===== src/rtl/mips_fetch_pkg.sv =====
// Fetch sequencer shared definitions: FSM state encoding,
// default reset PC and sequential PC increment.
package mips_fetch_pkg;

  localparam logic [1:0] ST_BOOT = 2'd0;
  localparam logic [1:0] ST_REQ  = 2'd1;
  localparam logic [1:0] ST_HOLD = 2'd2;

  localparam logic [31:0] DEF_RESET_PC = 32'h0000_0000;
  localparam int          DEF_INC      = 4;

  typedef enum logic [1:0] {
    BOOT = ST_BOOT,
    REQ  = ST_REQ,
    HOLD = ST_HOLD
  } fetch_state_e;

endpackage


===== src/rtl/fetch_hold_reg.sv =====
// Output register for the fetched instruction toward decode.
// Ports: clk, rst (sync active-low), load/clear strobes,
// d_instr/d_pc data in, instr/instr_pc/instr_valid out.
module fetch_hold_reg #(
  parameter int W = 32
) (
  input  logic         clk,
  input  logic         rst,
  input  logic         load,
  input  logic         clear,
  input  logic [W-1:0] d_instr,
  input  logic [W-1:0] d_pc,
  output logic [W-1:0] instr,
  output logic [W-1:0] instr_pc,
  output logic         instr_valid
);

  logic [W-1:0] instr_q, instr_d;
  logic [W-1:0] pc_q, pc_d;
  logic         valid_q, valid_d;

  always_comb begin
    instr_d = instr_q;
    pc_d    = pc_q;
    valid_d = valid_q;
    if (clear) begin
      valid_d = 1'b0;
    end else if (load) begin
      instr_d = d_instr;
      pc_d    = d_pc;
      valid_d = 1'b1;
    end
  end

  always_ff @(posedge clk) begin
    if (!rst) begin
      instr_q <= '0;
      pc_q    <= '0;
      valid_q <= 1'b0;
    end else begin
      instr_q <= instr_d;
      pc_q    <= pc_d;
      valid_q <= valid_d;
    end
  end

  assign instr       = instr_q;
  assign instr_pc    = pc_q;
  assign instr_valid = valid_q;

endmodule


===== src/rtl/pc_fetch_sequencer.sv =====
// Fetch sequencer: drives the PC register load side, runs the imem
// req/ack handshake and hands instructions to decode (valid/ready).
// Ports: pc_cur in; pc_next/pc_load out; imem_req/addr out,
// imem_ack/rdata in; instr/instr_pc/instr_valid out, instr_ready in;
// redirect/redirect_pc in. Sync active-low rst.
module pc_fetch_sequencer
  import mips_fetch_pkg::*;
#(
  parameter int          B        = 32,
  parameter logic [B-1:0] RESET_PC = B'(DEF_RESET_PC),
  parameter int          INC      = DEF_INC
) (
  input  logic         clk,
  input  logic         rst,
  input  logic [B-1:0] pc_cur,
  output logic [B-1:0] pc_next,
  output logic         pc_load,
  output logic         imem_req,
  output logic [B-1:0] imem_addr,
  input  logic         imem_ack,
  input  logic [B-1:0] imem_rdata,
  output logic [B-1:0] instr,
  output logic [B-1:0] instr_pc,
  output logic         instr_valid,
  input  logic         instr_ready,
  input  logic         redirect,
  input  logic [B-1:0] redirect_pc
);

  fetch_state_e state_q, state_d;
  logic         kill_q, kill_d;
  logic [B-1:0] addr_q, addr_d;
  logic         h_load, h_clr;
  logic         go_req;

  // HOLD with instr_valid=0 is the one-cycle gap after a
  // discarded ack; it always falls through to REQ.
  always_comb begin
    state_d = state_q;
    kill_d  = kill_q;
    addr_d  = addr_q;
    pc_load = 1'b0;
    pc_next = pc_cur + B'(INC);
    h_load  = 1'b0;
    h_clr   = 1'b0;
    go_req  = 1'b0;
    if (!rst) begin
      pc_next = '0;
    end else begin
      unique case (state_q)
        BOOT: begin
          pc_load = 1'b1;
          pc_next = redirect ? redirect_pc : RESET_PC;
          go_req  = 1'b1;
        end
        REQ: begin
          if (imem_ack) begin
            kill_d  = 1'b0;
            state_d = HOLD;
            if (redirect) begin
              pc_load = 1'b1;
              pc_next = redirect_pc;
            end else if (!kill_q) begin
              pc_load = 1'b1;
              h_load  = 1'b1;
            end
          end else if (redirect) begin
            pc_load = 1'b1;
            pc_next = redirect_pc;
            kill_d  = 1'b1;
          end
        end
        HOLD: begin
          if (redirect) begin
            pc_load = 1'b1;
            pc_next = redirect_pc;
            h_clr   = 1'b1;
            go_req  = 1'b1;
          end else if (!instr_valid || instr_ready) begin
            h_clr  = 1'b1;
            go_req = 1'b1;
          end
        end
        default: state_d = BOOT;
      endcase
      if (go_req) begin
        state_d = REQ;
        addr_d  = pc_load ? pc_next : pc_cur;
      end
    end
  end

  always_ff @(posedge clk) begin
    if (!rst) begin
      state_q <= BOOT;
      kill_q  <= 1'b0;
      addr_q  <= '0;
    end else begin
      state_q <= state_d;
      kill_q  <= kill_d;
      addr_q  <= addr_d;
    end
  end

  assign imem_req  = (state_q == REQ);
  assign imem_addr = addr_q;

  fetch_hold_reg #(
    .W(B)
  ) u_hold (
    .clk        (clk),
    .rst        (rst),
    .load       (h_load),
    .clear      (h_clr),
    .d_instr    (imem_rdata),
    .d_pc       (addr_q),
    .instr      (instr),
    .instr_pc   (instr_pc),
    .instr_valid(instr_valid)
  );

endmodule


===== config.mk =====
export PLATFORM = ihp-sg13g2
export DESIGN_NAME = pc_fetch_sequencer
export DESIGN_NICKNAME = d
export VERILOG_FILES = /design/src/rtl/mips_fetch_pkg.sv /design/src/rtl/fetch_hold_reg.sv /design/src/rtl/pc_fetch_sequencer.sv
export SDC_FILE = /design/constraint.sdc
export NUM_CORES = 1
export LEC_CHECK = 0
export BUFFER_PORTS_ARGS = -buffer_cell sg13g2_buf_4
export CORE_MARGIN = 30
export CORE_UTILIZATION = 50
export DETAILED_ROUTE_END_ITERATION = 10
export GPL_ROUTABILITY_DRIVEN = 0
export PLACE_DENSITY = 0.86
export SKIP_CTS_REPAIR_TIMING = 1
export SYNTH_ARGS = -nofsm -noshare
export SYNTH_HDL_FRONTEND = slang
export SYNTH_SLANG_ARGS = --single-unit

===== constraint.sdc =====
create_clock -name clk -period 2.67 [get_ports clk]
set_clock_uncertainty 0.1 [all_clocks]
set_input_delay 0.1335 -clock clk [delete_from_list [all_inputs] [get_ports clk]]
set_output_delay 0.1335 -clock clk [all_outputs]
set_load 0.05 [all_outputs]

===== ihp-sg13g2_excerpts/config.mk =====
# Some lines of ihp-sg13g2/config.mk
# The design's config.mk overrides what is set with ?=.
export DONT_USE_CELLS += \
sg13g2_lgcp_1 \
sg13g2_sighold \
sg13g2_slgcp_1 \
sg13g2_dfrbp_2
export IO_PLACER_V ?= Metal2
export IO_PLACER_H ?= Metal3
export CORE_MARGIN ?= 17.5
export PLACE_DENSITY ?= 0.65
export MIN_ROUTING_LAYER    ?= Metal2
export MAX_ROUTING_LAYER    ?= Metal5

===== ihp-sg13g2_excerpts/tech.lef =====
# Some lines of ihp-sg13g2/lef/sg13g2_tech.lef
LAYER Metal1
  TYPE ROUTING ;
  DIRECTION HORIZONTAL ;
  PITCH 0.42 ;
  WIDTH 0.16 ;
END Metal1
LAYER Metal2
  TYPE ROUTING ;
  DIRECTION VERTICAL ;
  PITCH 0.48 ;
  WIDTH 0.20 ;
END Metal2
LAYER Metal3
  TYPE ROUTING ;
  DIRECTION HORIZONTAL ;
  PITCH 0.42 ;
  WIDTH 0.20 ;
END Metal3
LAYER Metal4
  TYPE ROUTING ;
  DIRECTION VERTICAL ;
  PITCH 0.48 ;
  WIDTH 0.20 ;
END Metal4
LAYER Metal5
  TYPE ROUTING ;
  DIRECTION HORIZONTAL ;
  PITCH 0.42 ;
  WIDTH 0.20 ;
END Metal5
# Some lines of ihp-sg13g2/lef/sg13g2_stdcell.lef
SITE CoreSite
  CLASS CORE ;
  SIZE 0.48 BY 3.78 ;
END CoreSite

===== ihp-sg13g2_excerpts/setRC.tcl =====
# Some lines of ihp-sg13g2/setRC.tcl
# Resistance in kohm and capacitance in pF, per um of wire. Final timing uses extracted values instead.
set_layer_rc -layer Metal2 -resistance 2.53519E-03 -capacitance 1.69121E-04
set_layer_rc -layer Metal3 -resistance 1.54329E-03 -capacitance 1.82832E-04
set_layer_rc -layer Metal4 -resistance 6.31424E-04 -capacitance 1.66454E-04
set_layer_rc -layer Metal5 -resistance 6.84051E-04 -capacitance 8.57431E-05
set_wire_rc -signal -resistance 2.07259E-03 -capacitance 1.73072E-04
set_wire_rc -clock -resistance 2.48603E-03 -capacitance 1.44812E-04

===== ihp-sg13g2_excerpts/cells.lib =====
/* Parts of the Liberty data used for synthesis and timing (excerpt, values as in the source).
   Cells: for some kinds of gate, the type with the most total area after synthesis (run 1). It also
   covers part of the worst setup path after layout (run 1). Delay tables are given for some arcs of
   that path. Of an arc's conditions, only those that set its delay on the path are kept. Further
   tables are examples, with their first few index points only. Everything else is left out. */
/* ihp-sg13g2/lib/sg13g2_stdcell_typ_1p20V_25C.lib */
library (sg13g2_stdcell_typ_1p20V_25C) {
  delay_model : table_lookup;
  capacitive_load_unit (1,pf);
  leakage_power_unit : "1pW";
  time_unit : "1ns";
  voltage_unit : "1V";
  nom_temperature : 25;
  nom_voltage : 1.2;
  operating_conditions (sg13g2_stdcell_typ_1p20V_25C) {
    process : 1;
    temperature : 25;
    voltage : 1.2;
  }
  lu_table_template (TIMING_DELAY_7x7ds1) {
    variable_1 : input_net_transition;
    variable_2 : total_output_net_capacitance;
  }
  power_lut_template (passive_POWER_7x1ds1) {
    variable_1 : input_transition_time;
  }
  cell (sg13g2_a21o_1) {
    area : 12.7008;
    pin (X) {
      direction : "output";
      function : "((A1*A2)+B1)";
      timing () {
        related_pin : "B1";
        timing_sense : positive_unate;
        timing_type : combinational;
        when : "(A1 * !A2)";
        cell_rise (TIMING_DELAY_7x7ds1) {
          index_1 ("0.0186, 0.0966, 0.174, 0.3294, 0.6408, 1.263, 2.5074");
          index_2 ("0.001, 0.0234, 0.039, 0.0648, 0.108, 0.18, 0.3");
          values ( \
            "0.0528939, 0.119182, 0.162454, 0.234033, 0.353477, 0.552233, 0.883901", \
            "0.0869486, 0.154797, 0.198204, 0.269648, 0.389098, 0.588219, 0.919637", \
            "0.1082, 0.178382, 0.221807, 0.293328, 0.412742, 0.611809, 0.94361", \
            "0.137853, 0.21279, 0.256154, 0.327663, 0.447181, 0.64617, 0.977618", \
            "0.178423, 0.263195, 0.306937, 0.377996, 0.497731, 0.696729, 1.02797", \
            "0.22932, 0.331993, 0.376173, 0.446838, 0.56613, 0.765371, 1.09687", \
            "0.294517, 0.42102, 0.470715, 0.5439, 0.663556, 0.86313, 1.19448" \
          );
        }
      }
    }
    pin (A1) {
      direction : "input";
      capacitance : 0.00271758;
      rise_capacitance : 0.00270998;
      fall_capacitance : 0.00272519;
    }
    pin (A2) {
      direction : "input";
      capacitance : 0.00280734;
      rise_capacitance : 0.00285139;
      fall_capacitance : 0.00276328;
    }
    pin (B1) {
      direction : "input";
      capacitance : 0.00263163;
      rise_capacitance : 0.00269596;
      fall_capacitance : 0.00256731;
    }
  }
  cell (sg13g2_a21oi_1) {
    area : 9.072;
    cell_leakage_power : 114.477;
    pin (Y) {
      direction : "output";
      function : "!((A1*A2)+B1)";
    }
    pin (A1) {
      direction : "input";
      capacitance : 0.00301392;
      rise_capacitance : 0.00298592;
      fall_capacitance : 0.00304192;
    }
    pin (A2) {
      direction : "input";
      capacitance : 0.00304949;
      rise_capacitance : 0.00309582;
      fall_capacitance : 0.00300316;
    }
    pin (B1) {
      direction : "input";
      capacitance : 0.00287829;
      rise_capacitance : 0.0029488;
      fall_capacitance : 0.00280779;
    }
  }
  cell (sg13g2_buf_4) {
    area : 14.5152;
    pin (X) {
      direction : "output";
      function : "A";
      timing () {
        related_pin : "A";
        timing_sense : positive_unate;
        timing_type : combinational;
        cell_rise (TIMING_DELAY_7x7ds1) {
          index_1 ("0.0186, 0.0966, 0.174, 0.3294, 0.6408, 1.263, 2.5074");
          index_2 ("0.001, 0.0936, 0.156, 0.2592, 0.432, 0.72, 1.2");
          values ( \
            "0.0708627, 0.146472, 0.190494, 0.262318, 0.382614, 0.582578, 0.915767", \
            "0.112562, 0.189354, 0.233147, 0.305124, 0.425221, 0.625319, 0.958699", \
            "0.142069, 0.221334, 0.264958, 0.336668, 0.456993, 0.657009, 0.989728", \
            "0.186016, 0.270647, 0.313167, 0.384914, 0.504516, 0.704125, 1.03711", \
            "0.250398, 0.343617, 0.387176, 0.458528, 0.576566, 0.774763, 1.10751", \
            "0.343592, 0.452729, 0.497676, 0.567669, 0.685707, 0.882699, 1.21466", \
            "0.476174, 0.609273, 0.659483, 0.731131, 0.84833, 1.04444, 1.3752" \
          );
        }
      }
    }
    pin (A) {
      direction : "input";
      capacitance : 0.00370215;
      rise_capacitance : 0.0038592;
      fall_capacitance : 0.00354511;
    }
  }
  cell (sg13g2_dfrbpq_1) {
    area : 48.9888;
    cell_leakage_power : 510.516;
    pin (Q) {
      direction : "output";
      function : "IQ";
    }
    pin (CLK) {
      direction : "input";
      capacitance : 0.00276968;
      rise_capacitance : 0.00296935;
      fall_capacitance : 0.00253673;
      internal_power () {
        rise_power (passive_POWER_7x1ds1) {
          index_1 ("0.0186, 0.0966, 0.174");
          values ( \
            "0.0110468, 0.0106605, 0.0106869" \
          );
        }
      }
    }
    pin (D) {
      direction : "input";
      capacitance : 0.00141962;
      rise_capacitance : 0.00140953;
      fall_capacitance : 0.00142972;
    }
    pin (RESET_B) {
      direction : "input";
      capacitance : 0.00508666;
      rise_capacitance : 0.00509659;
      fall_capacitance : 0.00507838;
    }
    ff (IQ,IQN) {
      clear : "RESET_B'";
      clocked_on : "CLK";
      next_state : "D";
    }
  }
  cell (sg13g2_nand2_1) {
    area : 7.2576;
    cell_leakage_power : 81.2456;
    pin (Y) {
      direction : "output";
      function : "!(A*B)";
    }
    pin (A) {
      direction : "input";
      capacitance : 0.00288593;
      rise_capacitance : 0.00292764;
      fall_capacitance : 0.00284422;
    }
    pin (B) {
      direction : "input";
      capacitance : 0.00297812;
      rise_capacitance : 0.00309603;
      fall_capacitance : 0.0028602;
    }
  }
  cell (sg13g2_o21ai_1) {
    area : 9.072;
    cell_leakage_power : 126.64;
    pin (Y) {
      direction : "output";
      function : "!((A1+A2)*B1)";
    }
    pin (A1) {
      direction : "input";
      capacitance : 0.00337155;
      rise_capacitance : 0.00346418;
      fall_capacitance : 0.00327892;
    }
    pin (A2) {
      direction : "input";
      capacitance : 0.0033406;
      rise_capacitance : 0.00352754;
      fall_capacitance : 0.00315366;
    }
    pin (B1) {
      direction : "input";
      capacitance : 0.00320963;
      rise_capacitance : 0.00329962;
      fall_capacitance : 0.00311964;
    }
  }
  cell (sg13g2_xnor2_1) {
    area : 14.5152;
    cell_leakage_power : 194.767;
    pin (Y) {
      direction : "output";
      function : "!(A^B)";
    }
    pin (A) {
      direction : "input";
      capacitance : 0.00562179;
      rise_capacitance : 0.00565498;
      fall_capacitance : 0.0055886;
    }
    pin (B) {
      direction : "input";
      capacitance : 0.00508831;
      rise_capacitance : 0.00510961;
      fall_capacitance : 0.00506701;
    }
  }
}

## The excerpt's cells in the synthesized netlist (run 1)

Instances and area:

| library cell | count | area (um^2) |
|---|---|---|
| dfrbpq_1 | 100 | 4898.9 |
| a21oi_1 | 99 | 898.1 |
| nand2_1 | 96 | 696.7 |
| o21ai_1 | 57 | 517.1 |
| xnor2_1 | 21 | 304.8 |
| a21o_1 | 7 | 88.9 |
| buf_4 | 1 | 14.5 |
| other types (24) | 322 | 3031.1 |
| all cells | 703 | 10450.2 |

## Slew, load and delay along the final worst setup path (run 1)

With extracted wires. A load is pins plus wire; the timer also models wire resistance, so a delay can differ from the table's value at that load.

- Kind: in2out
- Input arrival: 0.1335 ns

Arc by arc:

| library cell | arc | edge in and out | wire delay to the input (ns) | input slew (ns) | load (pF) | cell delay (ns) | output arrival (ns) |
|---|---|---|---|---|---|---|---|
| dlygate4sd3_1 | A to X | fall to fall | 0.0001 | 0.0002 | 0.0124 | 0.3884 | 0.5220 |
| buf_4 | A to X | fall to fall | 0.0003 | 0.0653 | 0.0249 | 0.1015 | 0.6238 |
| buf_1 | A to X | fall to fall | 0.0004 | 0.0340 | 0.0320 | 0.1335 | 0.7576 |
| nor2b_1 | A to Y | fall to rise | 0.0003 | 0.1048 | 0.0185 | 0.1744 | 0.9323 |
| a21o_1 | B1 to X | rise to rise | 0.0002 | 0.1741 | 0.0415 | 0.2282 | 1.1607 |
| nand2_1 | B to Y | rise to fall | 0.0007 | 0.1757 | 0.0358 | 0.2504 | 1.4118 |
| buf_1 | A to X | fall to fall | 0.0003 | 0.2263 | 0.0406 | 0.2123 | 1.6245 |
| o21ai_1 | A1 to Y | fall to rise | 0.0004 | 0.1319 | 0.0081 | 0.1561 | 1.7809 |
| buf_4 | A to X | rise to rise | 0.0001 | 0.1192 | 0.0552 | 0.1657 | 1.9467 |

- Data arrival time: 1.9480 ns
- Data required time: 2.4365 ns
- Slack: 0.4885 ns

==> results of run 1 <==
cell usage in the layout, fill, tap and decap left out:
| cell | count |
|---|---|
| sg13g2_buf_4 | 231 |
| sg13g2_dfrbpq_1 | 100 |
| sg13g2_tiehi | 100 |
| sg13g2_a21oi_1 | 99 |
| sg13g2_nand2_1 | 96 |
| sg13g2_nand2b_1 | 73 |
| sg13g2_buf_1 | 68 |
| sg13g2_o21ai_1 | 57 |
| sg13g2_dlygate4sd3_1 | 51 |
| sg13g2_nand3_1 | 27 |
| sg13g2_nor2_1 | 27 |
| sg13g2_inv_1 | 23 |
| sg13g2_xnor2_1 | 21 |
| sg13g2_and2_1 | 20 |
| sg13g2_a22oi_1 | 20 |
| sg13g2_nor3_1 | 17 |
| sg13g2_buf_16 | 16 |
| sg13g2_nand4_1 | 10 |
| sg13g2_a221oi_1 | 8 |
| sg13g2_a21o_1 | 7 |
| sg13g2_nor4_1 | 7 |
| sg13g2_nor2b_1 | 6 |
| sg13g2_or2_1 | 6 |
| sg13g2_nor4_2 | 5 |
| sg13g2_xor2_1 | 4 |
| sg13g2_or4_1 | 3 |
| sg13g2_and3_1 | 2 |
| sg13g2_or3_1 | 2 |
| sg13g2_nand3b_1 | 2 |
| sg13g2_mux2_1 | 2 |
| sg13g2_buf_2 | 2 |
| sg13g2_and4_1 | 1 |
| sg13g2_nor3_2 | 1 |
| sg13g2_buf_8 | 1 |
layer usage:
layer	wire length, um	vias to the layer above	track usage (%)	share of wire [%]
Metal5	48	-	0	0.15
Metal4	815	2	0.2000	2.6
Metal3	13840	123	15.34	45
Metal2	16380	2813	22.44	53
Metal1	-	3204	-	-
worst min-delay path, stage by stage:
cell and delay (ps):
sg13g2_buf_4 70, sg13g2_o21ai_1 90, sg13g2_a21oi_1 70
cells by family after synthesis:
family          count (synthesis)  synth area share (%)
simple gates                  305                 25.73
flops                         100                 46.88
other cells                     1               0.06945
buf+inv                        79                 5.921
compound gates                191                 17.58
xor+xnor                       25                 3.472
mux                             2                0.3472
worst paths after layout:
check,start,endpoint,slack (ps),depth (start not counted)
hold / removal,pc_cur[19],imem_addr[19],5,3
setup reg to reg,state_q[0],imem_addr[29],790,7
setup / recovery,redirect,pc_next[28],490,9
hold reg to reg,u_hold.instr_pc[20],u_hold.instr_pc[20],210,2
power by group:
group          internal (uW)  total [uW]  switching (uW)
registers               2100        2130            32.1
logic                    274         644             370
clock network            910        1350             443
total                   3280        4130             845
registers in the layout (all words and copies together), names as in the netlist:
| signal | flops |
|---|---|
| imem_addr | 32 |
| u_hold.instr | 32 |
| u_hold.instr_pc | 32 |
| state_q | 2 |
| kill_q | 1 |
| u_hold.instr_valid | 1 |
metrics by stage:
stage / worst slack (ps) / std cells
after floorplan: 1062 / 802
after global placement: 899.3 / 1035
after detailed placement: 871.9 / 1035
after CTS: 558.8 / 1064
after global routing: 382.9 / 1115
final: 488.5 / 1115
area by class of cell:
| class | instances | area, um^2 |
|---|---|---|
| multi-input cells | 523 | 4926 |
| flip-flops and latches | 100 | 4899 |
| repair buffers | 352 | 4697 |
| fillers | 880 | 4561 |
| clock buffers | 17 | 749.3 |
| tie cells | 100 | 725.8 |
| clock inverters | 12 | 65.32 |
| inverters | 11 | 59.88 |
==> results list, run 1 <==
* Share of synthesized area occupied by flip-flops and latches: a little under half
- Number of remaining DRC errors: 0
- Starting utilization of the core area: 50.53%
- STA classifies the critical path endpoint as an output port.
- In this run the number of H-tree levels came out at 4.
* Max-fanout violation count: 1
- Max Slew Vio Count: 0
- Maximum vdd drop: 3193 uV
- Final-layout worst hold slack: ~5.0 ps
* Area contributors post-synth: sg13g2_dfrbpq_1 (47%), sg13g2_a21oi_1 (8.6%), sg13g2_nand2_1 (6.7%), sg13g2_nand2b_1 (6.3%), sg13g2_o21ai_1 (4.9%)
- The cell sitting at the root of the clock tree is a sg13g2_buf_8.
- Die height: 204.6 um
* Die width: roughly 200 um
- DR iter-0 viols: ~360
- Clock transition at the registers of the reported paths: 30 ps
* Area growth from synthesis to final layout: 54.27%
- Chain of cells forming the critical path: dlygate4sd3_1 -> buf_4 -> buf_1 -> nor2b_1 -> a21o_1 -> nand2_1 -> buf_1 -> o21ai_1 -> buf_4
- During placement, the flow inserted port buffers numbering ~230.
- Detailed placement finished with a half-perimeter wire length of around 25000 um.
- Count of max-cap constraint violations: 0
- During I/O placement, the number of pins put on the boundary was between 200 and 250.
- Detail Route Antenna Nets: 0
- By instance count, the leading cell after synthesis is sg13g2_dfrbpq_1.
* CTS tree: done
- Post-synthesis area per instance: 14.87 um^2
- The number of antenna violations at the first check in global routing is 0.
* Via count of the first global-routing pass: 6057
* Most frequent cells after synthesis: sg13g2_dfrbpq_1 (100), sg13g2_a21oi_1 (99), sg13g2_nand2_1 (96)
- For this floorplan the total number of well-tap instances is 0.
- Vias after detailed routing: between 6000 and 7000
- In this run, distinct cell masters in the synthesized netlist total 31.
- Largest net degree at the start of global routing: 17
* Tightest Hold Check Type: input pin to register
- Total global routing overflow: 0
- Synth Flop Type: sg13g2_dfrbpq_1
- Top-area cell type share of the netlist area: 46.88%
- Wire length of the first global-routing pass: 43690 um
* Summed instance area of the synthesized netlist: ~0.010 mm^2
* Failing checks: fanout limit
- On the critical path, the stage with the largest delay is an instance of sg13g2_dlygate4sd3_1.
- Number of standard cells after synthesis: about 700
* Core utilization of the finished layout: 77.95%
* Share of layout cells above drive strength 1: 22.96%
* Number of hold-slack violations in the final timing report: 0
- The clock drives 100 sinks.
- Drt via density: 5.509
- Of all cell types, the one taking the most synthesized area is sg13g2_dfrbpq_1.
- At the worst endpoint, the required time is around 2400 ps.
- For this run, the total global-route usage over all layers was measured as around a tenth.
- Total wire length: ~31000 um
- Summed over all cells, the static leakage comes to 0.4240 uW.
- After layout, the worst path uses between 80 and 90% of the clock period.
- Category of cells accounting for the largest share of critical-path delay: buffers and inverters
- The number of antenna diodes in the final layout is 0.
- Run status: finished, violations left
* Peak Freq: about 460 MHz
* Startpoint kind of the worst setup timing path: input pin
- Fin Setup TNS: 0 ps
- Core Rows: 38
* Final layout net count: approximately 1200
- Remaining max-slew budget at the tightest pin: between 80 and 90%
- The worst setup path is of the input pin to output port kind.
- The clock period could shrink to 2182 ps.
- Design area: 0.01612 mm^2
- Setup repair after global routing left no endpoint under its margin.
* Total power divided by cell area: between 200 and 300 mW/mm^2
* Source-to-sink clock delay at the later pin of the worst-skew pair: 290 ps
* TritonCTS buffer count: 17
- Worst-margin pin slew: 410.9 ps
- In this run, synthesis produced a sequential element count of 100.
- Overall power consumption after layout is estimated at 4126 uW.
- The core region is approximately 0.021 mm^2.
- For this run, the slowest stage of the critical path takes 390 ps.
- Synth Warn #: 1
- Routed wire per std cell: 27.88 um
- Crit path buffers/inverters: 5
- The first TritonRoute pass finished after 4 iterations.
* Setup-violating endpoint count in the final report: 0
- After detailed placement, the total cell area comes to 0.01448 mm^2.
- Worst Path Max Fanout: 8
- Data arrival time of the critical path: between 1500 and 2000 ps
- Total Die Area: ~0.042 mm^2
* Clock Path Buffers: 2
Note: power is estimated with default switching activity, not from simulation.
==> run 2: changes to the inputs <==
--- a/config.mk
+++ b/config.mk
@@ -5,12 +5,13 @@
 export SDC_FILE = /design/constraint.sdc
 export NUM_CORES = 1
 export LEC_CHECK = 0
+export ABC_AREA = 1
 export BUFFER_PORTS_ARGS = -buffer_cell sg13g2_buf_4
 export CORE_MARGIN = 30
-export CORE_UTILIZATION = 50
+export CORE_UTILIZATION = 46
 export DETAILED_ROUTE_END_ITERATION = 10
 export GPL_ROUTABILITY_DRIVEN = 0
-export PLACE_DENSITY = 0.86
+export PLACE_DENSITY = 0.85
 export SKIP_CTS_REPAIR_TIMING = 1
 export SYNTH_ARGS = -nofsm -noshare
 export SYNTH_HDL_FRONTEND = slang
==> constraint.sdc (replaced) <==
create_clock -name clk -period 1.8 [get_ports clk]
set_clock_uncertainty 0.1 [all_clocks]
set_input_delay 0.09 -clock clk [delete_from_list [all_inputs] [get_ports clk]]
set_output_delay 0.09 -clock clk [all_outputs]
set_load 0.05 [all_outputs]
==> run 2 against run 1 <==
Compared with the run above:
- the flow finishes with violations (hold timing, fanout limit, setup timing)
- combinational power is 100% higher
- critical path type unchanged
- highest routed layer unchanged
- clock power rose by 49%
- global-route usage fell by 0.40 points
==> results list, run 2 <==
- Run status: finished, violations left (unchanged).
* Failing checks: hold timing, fanout limit, setup timing (was fanout limit)
- Total global routing overflow: 0 (unchanged)
* Die height: 205.9 um (was 204.6 um)
* Core utilization of the finished layout: 77.05% (was 77.95%)
* Max-fanout violation count: 1 (unchanged)
- The post-route Metal2 wirelength was 15970 um (was 16380 um).
* Clock group share of total power: 30.4% (was 32.8%)
- The share of post-route cells with drive strength above 1 was 25.36% (was 22.96%).
- The number of antenna violations at the first check in global routing is 0 (unchanged).
* Leak pwr: 0.4463 uW (was 0.4240 uW)
- The normalized max-slew margin was 90.57% (was 83.61%).
* Number of standard cells after synthesis: 702 (was 703)
- The first-pass iteration count of the detailed router came to 5 (was 4).
* Number of well taps: 0 (unchanged)
* Cell count after placement: 1088 (was 1035)
- The commonest non-fill, non-tap cell in the layout was sg13g2_buf_4 (unchanged).
- Detail Route Antenna Nets: 0 (unchanged)
- Source-to-sink clock delay at the later pin of the worst-skew pair: 300 ps (was 290 ps)
- Switching component of the power: 1530 uW (was 844.6 uW)
* Data arrival time of the critical path: 2150 ps (was 1950 ps)
* Internal power component: 5077 uW (was 3281 uW)
- Cell type with the largest total area after synthesis: sg13g2_dfrbpq_1 (unchanged)
- Commonest non-fill, non-tap cells in the layout: sg13g2_buf_4 (219), sg13g2_inv_1 (131), sg13g2_a21oi_1 (130) (was sg13g2_buf_4 (231), sg13g2_dfrbpq_1 (100), sg13g2_tiehi (100))
* Most frequent cells after synthesis: sg13g2_a21oi_1 (136), sg13g2_inv_1 (122), sg13g2_o21ai_1 (115) (was sg13g2_dfrbpq_1 (100), sg13g2_a21oi_1 (99), sg13g2_nand2_1 (96))
- Max Slew Vio Count: 0 (unchanged)
* Final-layout worst hold slack: -10.12 ps (was 5.015 ps)
- Post-detailed-placement half-perimeter wirelength: 24780 um (was 25080 um)
- Setup repair after global routing missed its margin: yes (was no)
- The number of sinks handled by clock tree synthesis came to 100 (unchanged).
- The maximum number of pins on one net before global-route repair came to 17 (unchanged).
* Clock Path Buffers: 2 (unchanged)
- The overall power consumption was 6608 uW (was 4126 uW).
* Number of hold-slack violations in the final timing report: 4 (was 0)
* Area contributors post-synth: sg13g2_dfrbpq_1 (50%), sg13g2_a21oi_1 (13%), sg13g2_o21ai_1 (11%), sg13g2_inv_1 (6.8%), sg13g2_nand2_1 (5.6%) (was sg13g2_dfrbpq_1 (47%), sg13g2_a21oi_1 (8.6%), sg13g2_nand2_1 (6.7%), sg13g2_nand2b_1 (6.3%), sg13g2_o21ai_1 (4.9%))
- Tightest Hold Check Type: input pin to register (unchanged)
* Peak Freq: 428.0 MHz
- The ratio of routed vias to standard cells is 5.288 (was 5.509).
- The total of max-cap violations is 0 (unchanged).
- The number of top-level pins was 232 (unchanged).
* CTS Root Cell: sg13g2_buf_8 (unchanged)
- Of the available clock period, the critical path in the final layout requires 129.8%.
- The share of the yosys chip area belonging to registers is 50.06% (was 46.88%).
- Required time worst endpoint: 1610 ps (was 2440 ps)
- Non-filler instance count after layout: 1171 (was 1115)
- The count of distinct cell types in the synthesized netlist came to 26 (was 31).
- The clock tree from TritonCTS was done (unchanged).
- The synthesis-to-layout area growth was 64.46% (was 54.27%).
- The total global routing track utilization was 8.900% (was 9.302%).
- Logic gate share of total power: 20.0% (was 15.6%)
- The horizontal die dimension was 205.9 um (was 204.6 um).
- The detailed-route wire length was 30720 um (was 31080 um).
* Wire length of the first global-routing pass: 42200 um (was 43690 um)
- The leading register cell type out of synthesis is sg13g2_dfrbpq_1 (unchanged).
- Vias after detailed routing: 6192 (was 6142)
- The area inside the core boundary is 0.02089 mm^2 (was 0.02068 mm^2).
- Worst setup slack after layout: -536.2 ps (was 488.5 ps)
- The kind of start point of the critical path is an input pin (unchanged).
- Routed wire per std cell: 26.24 um (was 27.88 um)
* Maximum vdd drop: 7268 uV (was 3193 uV)
- The relative contribution of sequential cells to total power is 49.6% (was 51.6%).
* Shortest clock period the worst path allows after layout: about 2300 ps
- Total power divided by cell area: 410.5 mW/mm^2 (was 255.9 mW/mm^2)
- Count of inserted antenna diode cells: 0 (unchanged)
* Leading cell type by number of instances after synthesis: sg13g2_a21oi_1 (was sg13g2_dfrbpq_1)
- Starting utilization of the core area: 46.85% (was 50.53%)
* Post-synthesis area per instance: 13.94 um^2 (was 14.87 um^2)
- The number of design rule violations left after detail routing came to 0 (unchanged).
- The count of input and output buffers came to 231 (unchanged).
- Synth Warn #: 1 (unchanged)
- FF+latch count, synth: 100 (unchanged)
- The H-tree depth came to 4 (unchanged).
* Clock transition at the registers of the reported paths: 30 ps (about the same)
- The via count of the first global-routing pass is 5955 (was 6057).
- Top-area cell type share of the netlist area: 50.06% (was 46.88%)
* Summed instance area of the synthesized netlist: 0.009787 mm^2 (was 0.01045 mm^2)
- Setup Crit Path Kind: input pin to output port (unchanged)
* Worst reg2reg setup slack: 120 ps (was 790 ps)
* Fin Setup TNS: -7354 ps (was 0 ps)
* Total Die Area: 0.04238 mm^2 (was 0.04185 mm^2)
- The total of endpoints with negative setup slack in the final report was 24 (was 0).
- The number of buffers inserted during clock tree synthesis came to 17 (unchanged).
- Worst Path Max Fanout: 6 (was 8)
- Final layout net count: 1262 (was 1206)
* DR iter-0 viols: 441 (was 357)
- Crit. End Element: output port (unchanged)
- Share of total power consumed by net switching: 23.16% (was 20.47%)
- The detailed-routed wire length on Metal4 is 1239 um (was 815 um).
* Core Rows: 38 (unchanged)
- Worst-margin pin slew: 236.5 ps (was 410.9 ps)
- The Metal3 wirelength from detailed routing came to 13510 um (was 13840 um).
-- run 2: changes by cell type after synthesis, sizes merged, moves of 23 or more --
cell / before / now
a21oi: 99 / 137
buf: 68 / 45
inv: 11 / 125
nand2b: 73 / 6
o21ai: 57 / 115
-- run 2: critical path, stage by stage --
cell and delay (ps):
sg13g2_buf_8 50, sg13g2_nand3_1 110, sg13g2_nor3_2 100, sg13g2_nand4_1 200, sg13g2_nor3_2 120, sg13g2_nand4_1 180
sg13g2_nor3_2 130, sg13g2_nand4_1 200, sg13g2_nor3_2 120, sg13g2_nand4_1 160, sg13g2_nor3_2 140, sg13g2_buf_8 120
sg13g2_nand3_1 100, sg13g2_nand2_1 70, sg13g2_nand2_2 50, sg13g2_nand2_2 40, sg13g2_a21oi_2 70, sg13g2_buf_8 100
-- run 2: per-stage QoR --
stage / worst slack (ps) / cell area, um^2
5_1_grt: -684.4 / 16100
4_1_cts: -468.9 / 15110
3_3_place_gp: -422.3 / 14290
3_5_place_dp: -490.6 / 14290
6_report: -536.2 / 16100
2_1_floorplan: -632.6 / 10550
-- run 2: cells by family (layout without fill, tap and decap cells) --
kind of cell	Yosys count	in the layout	share of synthesized area, %
compound gates	261	261	24.49
xor+xnor	3	3	0.4449
buf+inv	171	541	10.73
flops	100	100	50.06
other cells	1	100	0.07416
simple gates	166	166	14.20
-- run 2: area by class of cell --
cell class              count  area, um^2
clock buffers              17       749.3
tie cells                 100       725.8
flip-flops and latches    100        4899
repair buffers            387        5039
multi-input cells         430        3926
inverters                 125       691.3
clock inverters            12       65.32
fillers                   903        4795
-- run 2: power groups by stage --
stage | Clock, uW | Sequential, uW | Combinational (uW)
3_3_place_gp | 0 | 3300 | 1190
2_1_floorplan | 0 | 3510 | 468
4_1_cts | 2050 | 3280 | 1210
5_1_grt | 2130 | 3290 | 1410
3_5_place_dp | 0 | 3310 | 1210
6_report | 2010 | 3280 | 1320
-- run 2: worst paths after layout --
check,start,to,depth (start not counted)
worst max-delay path,pc_cur[3],pc_next[31],18
worst min-delay path,redirect_pc[5],imem_addr[5],5
worst max register to register,state_q[0],u_hold.instr[11],8
worst min register to register,u_hold.instr[4],u_hold.instr[4],2
-- run 2: per-layer routing --
layer   vias to the layer above  share of wire (%)  global-route usage, %
Metal2                     2833                 52                  21.48
Metal1                     3194                  -                      -
Metal3                      163                 44                  14.57
Metal4                        2                4.0                 0.2910
Metal5                        -             0.0033                      0
==> run 3: changes to the inputs <==
--- a/config.mk
+++ b/config.mk
@@ -5,10 +5,9 @@
 export SDC_FILE = /design/constraint.sdc
 export NUM_CORES = 1
 export LEC_CHECK = 0
-export ABC_AREA = 1
 export BUFFER_PORTS_ARGS = -buffer_cell sg13g2_buf_4
 export CORE_MARGIN = 30
-export CORE_UTILIZATION = 46
+export CORE_UTILIZATION = 47
 export DETAILED_ROUTE_END_ITERATION = 10
 export GPL_ROUTABILITY_DRIVEN = 0
 export PLACE_DENSITY = 0.85
==> run 3 against run 2 <==
Compared with the run above:
- the flow finishes with violations (fanout limit)
- clock-buffer cell count is the same
- sequential share of layout area is 0.95 points lower
- utilization down 1.3 points
- first-iteration DRC count rose by 22%
- routed wire length is 8.7% higher
- via count increased by 6.1%
- worst hold slack improved by 11 ps
- die area up 3.2%
- critical path type unchanged
==> results list, run 3 (same netlist as run 1, synthesis figures left out) <==
* Total wire length: 33380 um (was 30720 um)
- Startpoint kind of the worst setup timing path: input pin (unchanged)
* Area growth from synthesis to final layout: 58.98% (was 64.46%)
- Setup Crit Path Kind: input pin to output port (unchanged)
- Slowest stage cell on the critical path: sg13g2_dlygate4sd3_1 (was sg13g2_nand4_1)
- Wire length of the first global-routing pass: 45370 um (was 42200 um)
- The share of post-route cells with drive strength above 1 was 23.30% (was 25.36%).
- The clock latency on the worst-skew pair is 290 ps (was 300 ps).
- Required time worst endpoint: 1610 ps (about the same)
* Destination of the worst register-to-register timing path: imem_addr[24] (was u_hold.instr[11])
- Overall Global Routing Usage: 9.095% (was 8.900%)
* Number of cells on the worst reg-to-reg path: 8 (unchanged)
* Number of clock sinks seen by CTS: 100 (unchanged)
* Max Slew Vio Count: 0 (unchanged)
- The data arrival time at the worst-slack endpoint was 1550 ps (was 2150 ps).
- Port Buf Inserts: 231 (unchanged)
- The capturing element type of the critical path was an output port (unchanged).
- The number of buffers inserted during clock tree synthesis was 17 (unchanged).
* Via count of the first global-routing pass: 6183 (was 5955)
- The number of antenna violations at the first check in global routing is 0 (unchanged).
- The area after detailed placement is 0.01457 mm^2 (was 0.01429 mm^2).
- The post-layout net count is 1241 (was 1262).
* Design area: 0.01661 mm^2 (was 0.01610 mm^2)
- H-tree levels: 4 (unchanged)
* Core Rows: 39 (was 38)
- The vertical die dimension came to 209.1 um (was 205.9 um).
- Run status: finished, violations left (unchanged)
- The number of design rule violations left after detail routing came to 0 (unchanged).
* Remaining max-slew budget at the tightest pin: 90.48% (was 90.57%)
- The setup slack of the worst register-to-register path is 130 ps (was 120 ps).
* Shortest clock period the worst path allows after layout: 1736 ps (was 2336 ps)
- The placement-stage worst setup slack is 226.1 ps (was -490.6 ps).
- The highest fanout seen on the critical path came to 5 (was 6).
* CORE AREA: 0.02194 mm^2 (was 0.02089 mm^2)
* Number of well taps: 0 (unchanged)
* Post-detailed-placement half-perimeter wirelength: 26150 um (was 24780 um)
* Chain of cells forming the critical path: dlygate4sd3_1 -> buf_4 -> nand4_1 -> buf_1 -> buf_1 -> nor4_2 -> xnor2_1 -> o21ai_1 -> buf_4 (was buf_8 -> nand3_1 -> nor3_2 -> nand4_1 -> nor3_2 -> nand4_1 -> nor3_2 -> nand4_1 -> nor3_2 -> nand4_1 -> nor3_2 -> buf_8 -> nand3_1 -> nand2_1 -> nand2_2 -> nand2_2 -> a21oi_2 -> buf_8)
- Count of inserted antenna diode cells: 0 (unchanged)
- The clock slew seen by the registers of the worst setup and hold paths came to 30 ps (about the same).
- Vias after detailed routing: 6568 (was 6192)
* Non-filler instance count after layout: 1150 (was 1171)
- Total Die Area: 0.04373 mm^2 (was 0.04238 mm^2)
* Number of logic stages on the critical path including buffering: 9 (was 18)
- The power per cell area came to 372.1 mW/mm^2 (was 410.5 mW/mm^2).
- The sequential cell area in the final layout is 0.004899 mm^2 (unchanged).
* Capture point of the critical path: pc_next[31] (unchanged)
- Routed wire per std cell: 29.03 um (was 26.24 um)
- The horizontal die dimension is 209.1 um (was 205.9 um).
- Max-fanout violation count: 1 (unchanged)
* Tightest Hold Check Type: input pin to register (unchanged)
* Peak Freq: 576.2 MHz (was 428.0 MHz)
- The total congestion overflow is 0 (unchanged).
- Count of max-cap constraint violations: 0 (unchanged)
- Leading cell type in the layout, fill and taps excluded: sg13g2_buf_4 (unchanged)
* Failing checks: fanout limit (was hold timing, fanout limit, setup timing)
* Maximum vdd drop: 12760 uV (was 7268 uV)
- The deepest clock path buffer count is 2 (unchanged).
* Power, Total: 6182 uW (was 6608 uW)
* Leak pwr: 0.4829 uW (was 0.4463 uW)
- The number of hold violations in the final report is 0 (was 4).
- CTS Root Cell: sg13g2_buf_8 (unchanged)
- The worst path buffer plus inverter count came to 5 (was 3).
* DR iter-0 viols: 537 (was 441)
- The maximum number of pins on one net before global-route repair came to 17 (unchanged).
* First drt pass iteration count: 5 (unchanged)
- Final-layout worst hold slack: 0.4073 ps (was -10.12 ps)
- The area occupied by multi-input gates came to 0.004941 mm^2 (was 0.003926 mm^2).
- The total instance count after detailed placement is 1047 (was 1088).
- The final worst slack came to 64.39 ps (was -536.2 ps).
* Drt via density: 5.711 (was 5.288)
* CTS tree: done (unchanged)
- The kind of cell with the highest combined delay on the critical path is buffers and inverters (was simple AND/OR/NAND/NOR gates).
- The initial core utilization came to 47.64% (was 46.85%).
* Commonest non-fill, non-tap cells in the layout: sg13g2_buf_4 (231), sg13g2_dfrbpq_1 (100), sg13g2_tiehi (100) (was sg13g2_buf_4 (219), sg13g2_inv_1 (131), sg13g2_a21oi_1 (130))
- Boundary Pins: 232 (unchanged)
* Maximum cell stage delay along the critical path: 360 ps (was 200 ps)
- The total of endpoints with negative setup slack in the final report is 0 (was 24).
- The startpoint of the worst-slack reg-to-reg timing path is state_q[0] (unchanged).
- Beginning of the critical path: pc_cur[21] (was pc_cur[3])
- The filler cell count came to 940 (was 903).
- Worst-margin pin slew: 238.8 ps (was 236.5 ps)
* Detail Route Antenna Nets: 0 (unchanged)
* Portion of the clock cycle consumed by the worst path in the final layout: 96.42% (was 129.8%)
-- run 3: power breakdown --
part | switching [uW] | internal (uW)
sequential | 49.7 | 3110
clock | 666 | 1350
combinational | 565 | 440
total | 1280 | 4900
-- run 3: tightest hold or removal path, delay by kind of cell --
| kind | cells | cell delay (ps) |
|---|---|---|
| AO/OA/AOI/OAI | 1 | 50 |
| buffers and inverters | 1 | 70 |
| AND/OR/NAND/NOR | 2 | 160 |
-- run 3: metrics by stage --
| step | TNS, ps | utilization [%] |
|---|---|---|
| finish | 0 | 75.74 |
| global route | -57.54 | 75.74 |
| CTS | 0 | 70.12 |
| detailed placement | 0 | 66.41 |
| global placement | 0 | 66.41 |
| floorplan | 0 | - |
-- run 3: how the worst min path moves through the flow --
stage,from,to,cells after the start
floorplan,imem_rdata[0],u_hold.instr[0],2
global placement,imem_rdata[1],u_hold.instr[1],3
detailed placement,imem_rdata[1],u_hold.instr[1],3
CTS,imem_rdata[29],u_hold.instr[29],3
global route,redirect_pc[13],imem_addr[13],3
finish,pc_cur[16],imem_addr[16],4
-- run 3: cell type report --
| cell class | instances | area share, % |
|---|---|---|
| inverters | 11 | 0.3604 |
| tie cells | 100 | 4.368 |
| repair buffers | 387 | 31.15 |
| multi-input cells | 523 | 29.74 |
| flip-flops and latches | 100 | 29.49 |
| clock inverters | 12 | 0.3931 |
| clock buffers | 17 | 4.510 |
-- run 3: routing by layer --
metal	share of wire (%)	GRT usage, %	wire [um]
Metal5	0	0	0
Metal4	4.4	0.02956	1468
Metal3	45	15.19	14890
Metal2	51	21.84	17020
